`src/rtl/ddr2_v11_0_if_csr_m0_bytes_to_packets.sv`:
```
// Decodes the host byte link (SOP/EOP/channel/escape control codes) into packet beats
// held in a single registered output stage with a ready/valid handshake.
module ddr2_v11_0_if_csr_m0_bytes_to_packets #(
    parameter int CHANNEL_WIDTH = 8
) (
    input  logic                     clk,
    input  logic                     reset,
    output logic                     in_ready,
    input  logic                     in_valid,
    input  logic [7:0]               in_data,
    input  logic                     out_ready,
    output logic                     out_valid,
    output logic [7:0]               out_data,
    output logic [CHANNEL_WIDTH-1:0] out_channel,
    output logic                     out_startofpacket,
    output logic                     out_endofpacket
);

    localparam logic [7:0] SOP_CODE  = 8'h7A;
    localparam logic [7:0] EOP_CODE  = 8'h7B;
    localparam logic [7:0] CHAN_CODE = 8'h7C;
    localparam logic [7:0] ESC_CODE  = 8'h7D;
    localparam logic [7:0] ESC_XOR   = 8'h20;

    logic                     escape_pending_q, escape_pending_d;
    logic                     channel_pending_q, channel_pending_d;
    logic                     pending_sop_q, pending_sop_d;
    logic                     pending_eop_q, pending_eop_d;
    logic [CHANNEL_WIDTH-1:0] channel_q, channel_d;

    logic                     out_valid_q, out_valid_d;
    logic [7:0]               out_data_q, out_data_d;
    logic [CHANNEL_WIDTH-1:0] out_channel_q, out_channel_d;
    logic                     out_sop_q, out_sop_d;
    logic                     out_eop_q, out_eop_d;

    logic                     accept;
    logic                     data_beat;
    logic [7:0]               byte_val;

    assign in_ready          = out_ready || !out_valid_q;
    assign accept            = in_valid && in_ready;
    assign out_valid         = out_valid_q;
    assign out_data          = out_data_q;
    assign out_channel       = out_channel_q;
    assign out_startofpacket = out_sop_q;
    assign out_endofpacket   = out_eop_q;

    always_comb begin
        escape_pending_d  = escape_pending_q;
        channel_pending_d = channel_pending_q;
        pending_sop_d     = pending_sop_q;
        pending_eop_d     = pending_eop_q;
        channel_d         = channel_q;
        out_valid_d       = out_valid_q;
        out_data_d        = out_data_q;
        out_channel_d     = out_channel_q;
        out_sop_d         = out_sop_q;
        out_eop_d         = out_eop_q;
        data_beat         = 1'b0;
        byte_val          = in_data;

        if (accept) begin
            if (escape_pending_q) begin
                // Escaped bytes bypass control decoding; only channel_pending routes them.
                escape_pending_d = 1'b0;
                byte_val         = in_data ^ ESC_XOR;
                if (channel_pending_q) begin
                    channel_d         = byte_val;
                    channel_pending_d = 1'b0;
                end else begin
                    data_beat = 1'b1;
                end
            end else begin
                unique case (in_data)
                    SOP_CODE: begin
                        pending_sop_d     = 1'b1;
                        pending_eop_d     = 1'b0;
                        channel_pending_d = 1'b0;
                        escape_pending_d  = 1'b0;
                    end
                    EOP_CODE:  pending_eop_d     = 1'b1;
                    CHAN_CODE: channel_pending_d = 1'b1;
                    ESC_CODE:  escape_pending_d  = 1'b1;
                    default: begin
                        if (channel_pending_q) begin
                            channel_d         = in_data;
                            channel_pending_d = 1'b0;
                        end else begin
                            data_beat = 1'b1;
                        end
                    end
                endcase
            end
        end

        if (data_beat) begin
            out_valid_d   = 1'b1;
            out_data_d    = byte_val;
            out_channel_d = channel_q;
            out_sop_d     = pending_sop_q;
            out_eop_d     = pending_eop_q;
            pending_sop_d = 1'b0;
            pending_eop_d = 1'b0;
        end else if (out_ready) begin
            out_valid_d = 1'b0;
        end
    end

    always_ff @(posedge clk) begin
        if (reset) begin
            escape_pending_q  <= 1'b0;
            channel_pending_q <= 1'b0;
            pending_sop_q     <= 1'b0;
            pending_eop_q     <= 1'b0;
            channel_q         <= '0;
            out_valid_q       <= 1'b0;
            out_data_q        <= '0;
            out_channel_q     <= '0;
            out_sop_q         <= 1'b0;
            out_eop_q         <= 1'b0;
        end else begin
            escape_pending_q  <= escape_pending_d;
            channel_pending_q <= channel_pending_d;
            pending_sop_q     <= pending_sop_d;
            pending_eop_q     <= pending_eop_d;
            channel_q         <= channel_d;
            out_valid_q       <= out_valid_d;
            out_data_q        <= out_data_d;
            out_channel_q     <= out_channel_d;
            out_sop_q         <= out_sop_d;
            out_eop_q         <= out_eop_d;
        end
    end

endmodule

```
`config.mk`:
```
export PLATFORM = asap7
export DESIGN_NAME = ddr2_v11_0_if_csr_m0_bytes_to_packets
export DESIGN_NICKNAME = d
export VERILOG_FILES = /design/src/rtl/ddr2_v11_0_if_csr_m0_bytes_to_packets.sv
export SDC_FILE = /design/constraint.sdc
export NUM_CORES = 1
export LEC_CHECK = 0
export ABC_AREA = 1
export BUFFER_PORTS_ARGS = -buffer_cell BUFx2_ASAP7_75t_R
export CORE_MARGIN = 1
export CORE_UTILIZATION = 25
export CORNER = BC
export DETAILED_ROUTE_END_ITERATION = 12
export PLACE_DENSITY = 0.49
export SETUP_SLACK_MARGIN = 5.0
export SLEW_MARGIN = 20
export SYNTH_ARGS = -nofsm -noshare
export SYNTH_HDL_FRONTEND = slang
export SYNTH_SLANG_ARGS = --single-unit
export TNS_END_PERCENT = 20
```
`constraint.sdc`:
```
# times in ps, capacitances in fF
create_clock -name clk -period 220 [get_ports clk]
set_clock_uncertainty 15 [all_clocks]
set_input_delay 11 -clock clk [delete_from_list [all_inputs] [get_ports clk]]
set_output_delay 11 -clock clk [all_outputs]
set_load 2 [all_outputs]
```
`asap7_excerpts/config.mk`:
```
# Some lines of asap7/config.mk
# The design's config.mk overrides what is set with ?=.
export DONT_USE_CELLS          = *x1p*_ASAP7* *xp*_ASAP7*
export DONT_USE_CELLS          += SDF* ICG*
export IO_PLACER_H             ?= M4
export IO_PLACER_V             ?= M5
export MIN_ROUTING_LAYER       ?= M2
export MIN_CLK_ROUTING_LAYER   ?= M4
export MAX_ROUTING_LAYER       ?= M7
```
`asap7_excerpts/tech.lef`:
```
# Some lines of asap7/lef/asap7_tech_1x_201209.lef
LAYER M1
  TYPE ROUTING ;
  DIRECTION VERTICAL ;
  PITCH 0.036 ;
  WIDTH 0.018 ;
END M1
LAYER M2
  TYPE ROUTING ;
  DIRECTION HORIZONTAL ;
  WIDTH 0.018 ;
  PITCH 0.045 0.036 ;
END M2
LAYER M3
  TYPE ROUTING ;
  DIRECTION VERTICAL ;
  PITCH 0.036 ;
  WIDTH 0.018 ;
END M3
LAYER M4
  TYPE ROUTING ;
  DIRECTION HORIZONTAL ;
  PITCH 0.048 ;
  WIDTH 0.024 ;
END M4
LAYER M5
  TYPE ROUTING ;
  DIRECTION VERTICAL ;
  PITCH 0.048 ;
  WIDTH 0.024 ;
END M5
LAYER M6
  TYPE ROUTING ;
  DIRECTION HORIZONTAL ;
  PITCH 0.064 ;
  WIDTH 0.032 ;
END M6
LAYER M7
  TYPE ROUTING ;
  DIRECTION VERTICAL ;
  PITCH 0.064 ;
  WIDTH 0.032 ;
  TYPE ROUTING ;
  DIRECTION VERTICAL ;
END M7
# Some lines of asap7/lef/asap7sc7p5t_28_R_1x_220121a.lef
SITE asap7sc7p5t
  CLASS CORE ;
  SIZE 0.054 BY 0.270 ;
END asap7sc7p5t
```
`asap7_excerpts/setRC.tcl`:
```
# Some lines of asap7/setRC.tcl
# kohm/um and fF/um, for estimates until the routed wires are extracted.
set_layer_rc -layer M2 -resistance 4.62311E-02 -capacitance 1.84542E-01
set_layer_rc -layer M3 -resistance 3.63251E-02 -capacitance 1.53955E-01
set_layer_rc -layer M4 -resistance 2.03083E-02 -capacitance 1.89434E-01
set_layer_rc -layer M5 -resistance 1.93005E-02 -capacitance 1.71593E-01
set_layer_rc -layer M6 -resistance 1.18619E-02 -capacitance 1.76146E-01
set_layer_rc -layer M7 -resistance 1.25311E-02 -capacitance 1.47030E-01
set_wire_rc -signal -resistance 3.23151E-02 -capacitance 1.73323E-01
set_wire_rc -clock -resistance 5.13971E-02 -capacitance 1.44549E-01
```
`asap7_excerpts/cells.lib`:
```
/* Parts of the Liberty data used for synthesis and timing (excerpt, values as in the source).
   Cells: for some kinds of gate, the type with the most instances after synthesis. Some cells of
   the worst setup path after synthesis are included. Delay tables are given for some arcs of that
   path, cut to the rows and columns near its slews and loads. Of an arc's conditions, only those
   that set its delay on the path are kept. All files have the units and conditions of the first.
   Other cells, attributes and tables are omitted. */
/* asap7/lib/NLDM/asap7sc7p5t_AO_RVT_FF_nldm_211120.lib.gz */
library (asap7sc7p5t_AO_RVT_FF_nldm_211120) {
  delay_model : table_lookup;
  capacitive_load_unit (1,ff);
  leakage_power_unit : "1pW";
  time_unit : "1ps";
  voltage_unit : "1V";
  input_threshold_pct_fall : 50;
  input_threshold_pct_rise : 50;
  nom_temperature : 0;
  nom_voltage : 0.77;
  output_threshold_pct_fall : 50;
  output_threshold_pct_rise : 50;
  slew_lower_threshold_pct_fall : 10;
  slew_lower_threshold_pct_rise : 10;
  slew_upper_threshold_pct_fall : 90;
  slew_upper_threshold_pct_rise : 90;
  operating_conditions (PVT_0P77V_0C) {
    process : 1;
    temperature : 0;
    voltage : 0.77;
  }
  lu_table_template (delay_template_7x7_x1) {
    variable_1 : input_net_transition;
    variable_2 : total_output_net_capacitance;
  }
  cell (AOI21x1_ASAP7_75t_R) {
    area : 0.11664;
    leakage_power () {
      value : 80.7926;
    }
    pin (Y) {
      direction : output;
      function : "(!A1 * !B) + (!A2 * !B)";
      timing () {
        related_pin : "A1";
        timing_sense : negative_unate;
        timing_type : combinational;
        cell_rise (delay_template_7x7_x1) {
          index_1 ("10, 20");
          index_2 ("0.36, 0.72, 1.44");
          values ( \
            "6.90835, 8.06032, 10.0689", \
            "8.19471, 9.52115, 11.8893" \
          );
        }
      }
    }
    pin (A1) {
      direction : input;
      capacitance : 1.23979;
      rise_capacitance : 1.22328;
      fall_capacitance : 1.23979;
    }
    pin (A2) {
      direction : input;
      capacitance : 1.08977;
      rise_capacitance : 1.08884;
      fall_capacitance : 1.08977;
    }
    pin (B) {
      direction : input;
      capacitance : 1.24162;
      rise_capacitance : 1.24162;
      fall_capacitance : 1.23913;
    }
  }
}
/* asap7/lib/NLDM/asap7sc7p5t_INVBUF_RVT_FF_nldm_220122.lib.gz */
library (asap7sc7p5t_INVBUF_RVT_FF_nldm_211120) {
  lu_table_template (delay_template_7x7_x1) {
    variable_1 : input_net_transition;
    variable_2 : total_output_net_capacitance;
  }
  cell (BUFx2_ASAP7_75t_R) {
    area : 0.0729;
    pin (Y) {
      direction : output;
      function : "A";
      timing () {
        related_pin : "A";
        timing_sense : positive_unate;
        timing_type : combinational;
        cell_rise (delay_template_7x7_x1) {
          index_1 ("40, 80");
          index_2 ("5.76, 11.52, 23.04");
          values ( \
            "27.2907, 35.1222, 50.3904", \
            "32.3042, 40.0777, 55.4388" \
          );
        }
      }
    }
    pin (A) {
      direction : input;
      capacitance : 0.577042;
      rise_capacitance : 0.577042;
      fall_capacitance : 0.576706;
    }
  }
  cell (INVx1_ASAP7_75t_R) {
    area : 0.04374;
    leakage_power () {
      value : 32.6162;
    }
    pin (Y) {
      direction : output;
      function : "!A";
      timing () {
        related_pin : "A";
        timing_sense : negative_unate;
        timing_type : combinational;
        cell_fall (delay_template_7x7_x1) {
          index_1 ("20, 40");
          index_2 ("1.44, 2.88, 5.76");
          values ( \
            "10.1602, 14.3589, 21.2492", \
            "13.0167, 18.6943, 27.2499" \
          );
        }
      }
    }
    pin (A) {
      direction : input;
      capacitance : 0.683716;
      rise_capacitance : 0.683678;
      fall_capacitance : 0.683716;
    }
  }
}
/* asap7/lib/NLDM/asap7sc7p5t_OA_RVT_FF_nldm_211120.lib.gz */
library (asap7sc7p5t_OA_RVT_FF_nldm_211120) {
  lu_table_template (delay_template_7x7_x1) {
    variable_1 : input_net_transition;
    variable_2 : total_output_net_capacitance;
  }
  cell (OAI21x1_ASAP7_75t_R) {
    area : 0.11664;
    leakage_power () {
      value : 91.5746;
    }
    pin (Y) {
      direction : output;
      function : "(!A1 * !A2) + (!B)";
      timing () {
        related_pin : "B";
        timing_sense : negative_unate;
        timing_type : combinational;
        when : "(!A1 * A2)";
        cell_fall (delay_template_7x7_x1) {
          index_1 ("10, 20, 40");
          index_2 ("1.44, 2.88, 5.76");
          values ( \
            "9.36725, 12.2977, 18.1639", \
            "11.7389, 15.2334, 21.1872", \
            "14.8063, 19.3571, 26.8192" \
          );
        }
      }
    }
    pin (A1) {
      direction : input;
      capacitance : 1.23921;
      rise_capacitance : 1.23921;
      fall_capacitance : 1.22492;
    }
    pin (A2) {
      direction : input;
      capacitance : 1.07892;
      rise_capacitance : 1.07761;
      fall_capacitance : 1.07892;
    }
    pin (B) {
      direction : input;
      capacitance : 1.37889;
      rise_capacitance : 1.37827;
      fall_capacitance : 1.37889;
    }
  }
}
/* asap7/lib/NLDM/asap7sc7p5t_SIMPLE_RVT_FF_nldm_211120.lib.gz */
library (asap7sc7p5t_SIMPLE_RVT_FF_nldm_250407) {
  lu_table_template (delay_template_7x7) {
    variable_1 : input_net_transition;
    variable_2 : total_output_net_capacitance;
  }
  cell (NAND2x1_ASAP7_75t_R) {
    area : 0.08748;
    cell_leakage_power : 73.0228;
    leakage_power () {
      value : 73.0228;
    }
    pin (Y) {
      direction : output;
      function : "(!A) + (!B)";
    }
    pin (A) {
      direction : input;
      capacitance : 1.07898;
      rise_capacitance : 1.07898;
      fall_capacitance : 1.04531;
    }
    pin (B) {
      direction : input;
      capacitance : 1.08055;
      rise_capacitance : 1.07894;
      fall_capacitance : 1.08055;
    }
  }
  cell (NAND2x2_ASAP7_75t_R) {
    area : 0.1458;
    pin (Y) {
      direction : output;
      function : "(!A) + (!B)";
      timing () {
        related_pin : "B";
        timing_sense : negative_unate;
        timing_type : combinational;
        cell_rise (delay_template_7x7) {
          index_1 ("20, 40");
          index_2 ("11.52, 23.04, 46.08");
          values ( \
            "25.23, 40.6147, 71.1516", \
            "32.1045, 47.5638, 78.1597" \
          );
        }
      }
    }
    pin (A) {
      direction : input;
      capacitance : 2.09909;
      rise_capacitance : 2.09909;
      fall_capacitance : 2.03619;
    }
    pin (B) {
      direction : input;
      capacitance : 2.22176;
      rise_capacitance : 2.21795;
      fall_capacitance : 2.22176;
    }
  }
}
/* asap7/lib/NLDM/asap7sc7p5t_SEQ_RVT_FF_nldm_220123.lib */
library (asap7sc7p5t_SEQ_RVT_FF_nldm_220123) {
  lu_table_template (delay_template_7x7) {
    variable_1 : input_net_transition;
    variable_2 : total_output_net_capacitance;
  }
  cell (DFFHQNx1_ASAP7_75t_R) {
    area : 0.2916;
    leakage_power () {
      value : 150.698;
    }
    pin (QN) {
      direction : output;
      function : "IQN";
      timing () {
        related_pin : "CLK";
        timing_sense : non_unate;
        timing_type : rising_edge;
        cell_rise (delay_template_7x7) {
          index_1 ("5, 10");
          index_2 ("0.72, 1.44, 2.88");
          values ( \
            "33.7549, 37.0862, 42.5329", \
            "35.3278, 38.6193, 44.0722" \
          );
        }
      }
    }
    pin (CLK) {
      direction : input;
      capacitance : 0.52201;
      rise_capacitance : 0.517449;
      fall_capacitance : 0.52201;
    }
    pin (D) {
      direction : input;
      capacitance : 0.62135;
      rise_capacitance : 0.62135;
      fall_capacitance : 0.619256;
    }
    ff (IQN,IQNN) {
      clocked_on : "CLK";
      next_state : "!D";
    }
  }
}
```
======== Use of the excerpt's cells after synthesis ========
instances and area
  cell type                      number  area of all instances (um^2)
  INVx1                          33      1.443
  DFFHQNx1                       31      9.040
  NAND2x1                        31      2.712
  AOI21x1                        28      3.266
  OAI21x1                        28      3.266
  NAND2x2                        5       0.729
  BUFx2                          5       0.364
  types not in the excerpt (14)  29      3.601
  total                          190     24.422

======== Cell delays on the worst setup path before layout ========
Ideal clock, no wire load.
start of the path
  kind .................................... reg2reg
  clock arrival at the launching flip-flop .. 0.0 ps
arc by arc
  cell type  arc        transitions   input transition (ps)  fanout  output load (fF)  cell delay (ps)
  DFFHQNx1   CLK to QN  rise to rise  0.0                    3       2.67              40.2
  INVx1      A to Y     rise to fall  24.6                   1       2.84              15.2
  NOR3x2     B to Y     fall to rise  19.1                   5       6.19              18.2
  OAI21x1    B to Y     rise to fall  25.6                   2       4.44              19.9
  NAND2x2    B to Y     fall to rise  27.3                   10      12.53             29.1
  BUFx2      A to Y     rise to rise  45.0                   10      12.39             36.9
  OAI21x1    A1 to Y    rise to fall  40.0                   1       1.24              10.7
  AOI21x1    A1 to Y    fall to rise  13.9                   1       0.62              8.3
at the end point
  data arrival time ....................... 178.5 ps
  data required time ...................... 191.1 ps
  slack ................................... 12.6 ps

==> metrics.md <==
| Metric | Value |
|---|---|
| CTS tree | built |
| WS Path Type | flip-flop to flip-flop |
| Worst R2R Path Depth | 8 |
| Filler cells | 486 |
| Final period util | 0.942 |
| RSZ-0062 raised after global routing | no |
| Largest cells by area after synthesis | DFFHQNx1 (37%), AOI21x1 (13%), OAI21x1 (13%), NAND2x1 (11%), INVx1 (5.9%) |
| TritonCTS Buffers | 5 |
| CTS Buffer Depth | 2 |
| Vias | 1655 |
| Critical Path RT | ~230 ps |
| #FFs+latches synth | 31 |
| Net Count, Synth | 202 |
| Ys Warns | 1 |
| Synth area leader | DFFHQNx1 |
| Most used cell, CP | NAND2x1 |
| Post-synth top area share | 0.370 |
| CP max stage cell | DFFHQNx1 |
| Final Setup Violations | 0 |
| Worst-Margin Slew | 99.4 ps |
| Netlist Area Pre-Place | 24.4 µm² |
| Leak | 18.2 nW |
| Netlist cell types | 21 |
| Cells after Synth | between 150 and 200 |
| Cell Pwr Density | 16500 nW/µm² |
| Count of pins over their slew limit | 0 |
| WP buf/inv | 2 |
| Post-layout util | 0.327 |
| Fmax | 4820 MHz |
| Fraction of layout cells with a size suffix above 1 | 0.344 |
| CP Capture Type | flip-flop |
| Crit path DAT | between 200 and 250 ps |
| Critical path peak fanout | 12 |
| IO Pins | 32 |
| Clock slew at reported path FFs | 25 ps |
| Vias per cell | 5.14 |
| DRC viols | 0 |
| Largest net degree at the start of global routing | 22 |
| Die Area | around 140 µm² |
| Final hold violations | 0 |
| Total GRT Usage | 0.0441 |
| Slew Limit Headroom | 0.689 |
| RD Place Congestion | 0.524 |
| Layout area overhead | 28.0% |
| Chip Height | 11.9 µm |
| Register area | between 9 and 10 µm² |
| Diode count | 0 |
| Worst hold path stage count | 3 |
| Routed Antenna Nets | 0 |
| Pre-CTS setup slack | 8.42 ps |
| Syn avg cell area | 0.129 µm² |
| I/O Buffers | 31 |
| First-pass GRT wire length | 764 µm |
| Instance count on the critical path | 8 |
| GR Overflow Total | 0 |
| Tmin final | 207 ps |
| CP Launch Type | flip-flop |
| CP delay by family, top | simple AND/OR/NAND/NOR gates |
| DR pass1 iterations | 2 |
| WL final | roughly 470 µm |
| Clock root buffer master | BUFx2 |
| CORE AREA | 95.5 µm² |
| H-tree depth | 2 |
| Fin nets | 261 |
| Outcome | completed |
| Die X | about 12 µm |
| 1st-iter DRT viols | 32 |
| Worst-path cell chain | INVx1 > NOR3x2 > NAND2x1 > NAND2x2 > NOR2x2 > BUFx3 > NAND2x1 > AOI21x1 |
| Vias in the first global route | 1618 |
| Largest stage delay on the critical path | between 40 and 50 ps |
| Hpwl dp | 336 µm |
| Final WS setup | 12.7 ps |
| DR WL/cell | 1.45 µm |
| HP Class | input pin to flip-flop |
| Max-cap violation count | 0 |
| CTS sink cnt | 31 |
| Setup TNS | 0 ps |
| Register area share after synthesis | 0.370 |
| Initial Utilization | 0.256 |
| Multi-input gate area | 12.5 µm² |
| Maximum VDD drop | between 5 and 6 mV |
| Rows | 36 |
| Worst skew pair latency | between 30 and 40 ps |
## flip-flops by register name (all words and copies together) (netlist names)
name,count
out_valid,1
out_startofpacket,1
pending_eop_q,1
out_data,8
channel_pending_q,1
pending_sop_q,1
escape_pending_q,1
channel_q,8
out_channel,8
out_endofpacket,1
## worst register-to-register path, stage by stage (launching register included)
cell	delay, ps
DFFHQNx1	45
INVx1	17
NOR3x2	20
NAND2x1	23
NAND2x2	16
NOR2x2	11
BUFx3	25
NAND2x1	12
AOI21x1	10
## repair_timing
action	CTS	global route
setup buffers	0	2
endpoints found under the setup margin	0	13
resized for setup	0	1
hold buffers	22	0
hold endpoints to repair	28	0
## placed cells by master (no fill, tap or decap), drive strengths merged
master   n
BUF     71
INV     37
NAND2   36
DFFHQN  31
OAI21   28
AOI21   28
NOR2     6
NOR3     4
AO21     2
AOI211   2
AND4     1
XNOR2    1
AND2     1
NAND3    1
OA21     1
## report_power, final
part           internal, mW  leakage, nW  switching (mW)
combinational        0.0362         12.3          0.0625
clock                 0.112        0.848          0.0812
sequential            0.221         5.08         0.00297
## path summary, 6_finish.rpt
kind                                  from  slack [ps]                            to
max reg2reg  escape_pending_q$_SDFFE_PP0P_          13  out_endofpacket$_SDFFE_PP0P_
min reg2reg     pending_sop_q$_SDFFE_PP0P_          28    pending_sop_q$_SDFFE_PP0P_
min                                  reset         0.1      out_data[7]$_SDFFE_PP0P_
max          escape_pending_q$_SDFFE_PP0P_          13  out_endofpacket$_SDFFE_PP0P_
## cells in the mapped netlist
cell / count
AOI21x1: 28
DFFHQNx1: 31
AND4x1: 1
INVx2: 4
AOI211x1: 2
NAND3x1: 1
NOR2x2: 2
NOR2x1: 4
XNOR2x2: 1
BUFx6f: 4
AND2x2: 1
OA21x2: 1
NOR3x2: 1
NAND2x2: 5
NOR3x1: 3
INVx1: 33
BUFx4f: 2
AO21x1: 2
BUFx2: 5
OAI21x1: 28
NAND2x1: 31
## kinds of logic after synthesis
| family | synth area share |
|---|---|
| AO/OA/AOI/OAI | 0.293 |
| flip-flops | 0.370 |
| XOR/XNOR | 0.00657 |
| buffers and inverters | 0.117 |
| AND/OR/NAND/NOR | 0.213 |
## per-layer routing
layer / routed length, µm / vias to the layer above / part of all wire / track usage
M7: 0 / - / 0 / 0
M6: 0 / 0 / 0 / 0
M5: 12 / 0 / 0.026 / 0.0144
M4: 43 / 16 / 0.092 / 0.0214
M3: 200 / 70 / 0.43 / 0.0756
M2: 211 / 861 / 0.45 / 0.107
M1: - / 708 / - / -
## stage by stage
stage          hold slack (ps)  instance area, µm²  power, mW  instances
3_5_place_dp              20.1                28.4      0.323        290
6_report                 0.118                31.3      0.516        322
5_1_grt                   1.02                31.3      0.532        322
4_1_cts                   1.37                31.1      0.518        320
3_3_place_gp              19.7                28.4      0.322        290
2_1_floorplan            0.690                24.4      0.304        190
## cell type report
cell class	count	area share
Clock buffer	8	0.0331
Inverter	37	0.0536
Multi-Input combinational cell	111	0.401
Sequential cell	31	0.289
Tap cell	72	0.0672
Timing Repair Buffer	63	0.156
Note: power is estimated with default switching activity, not from simulation.
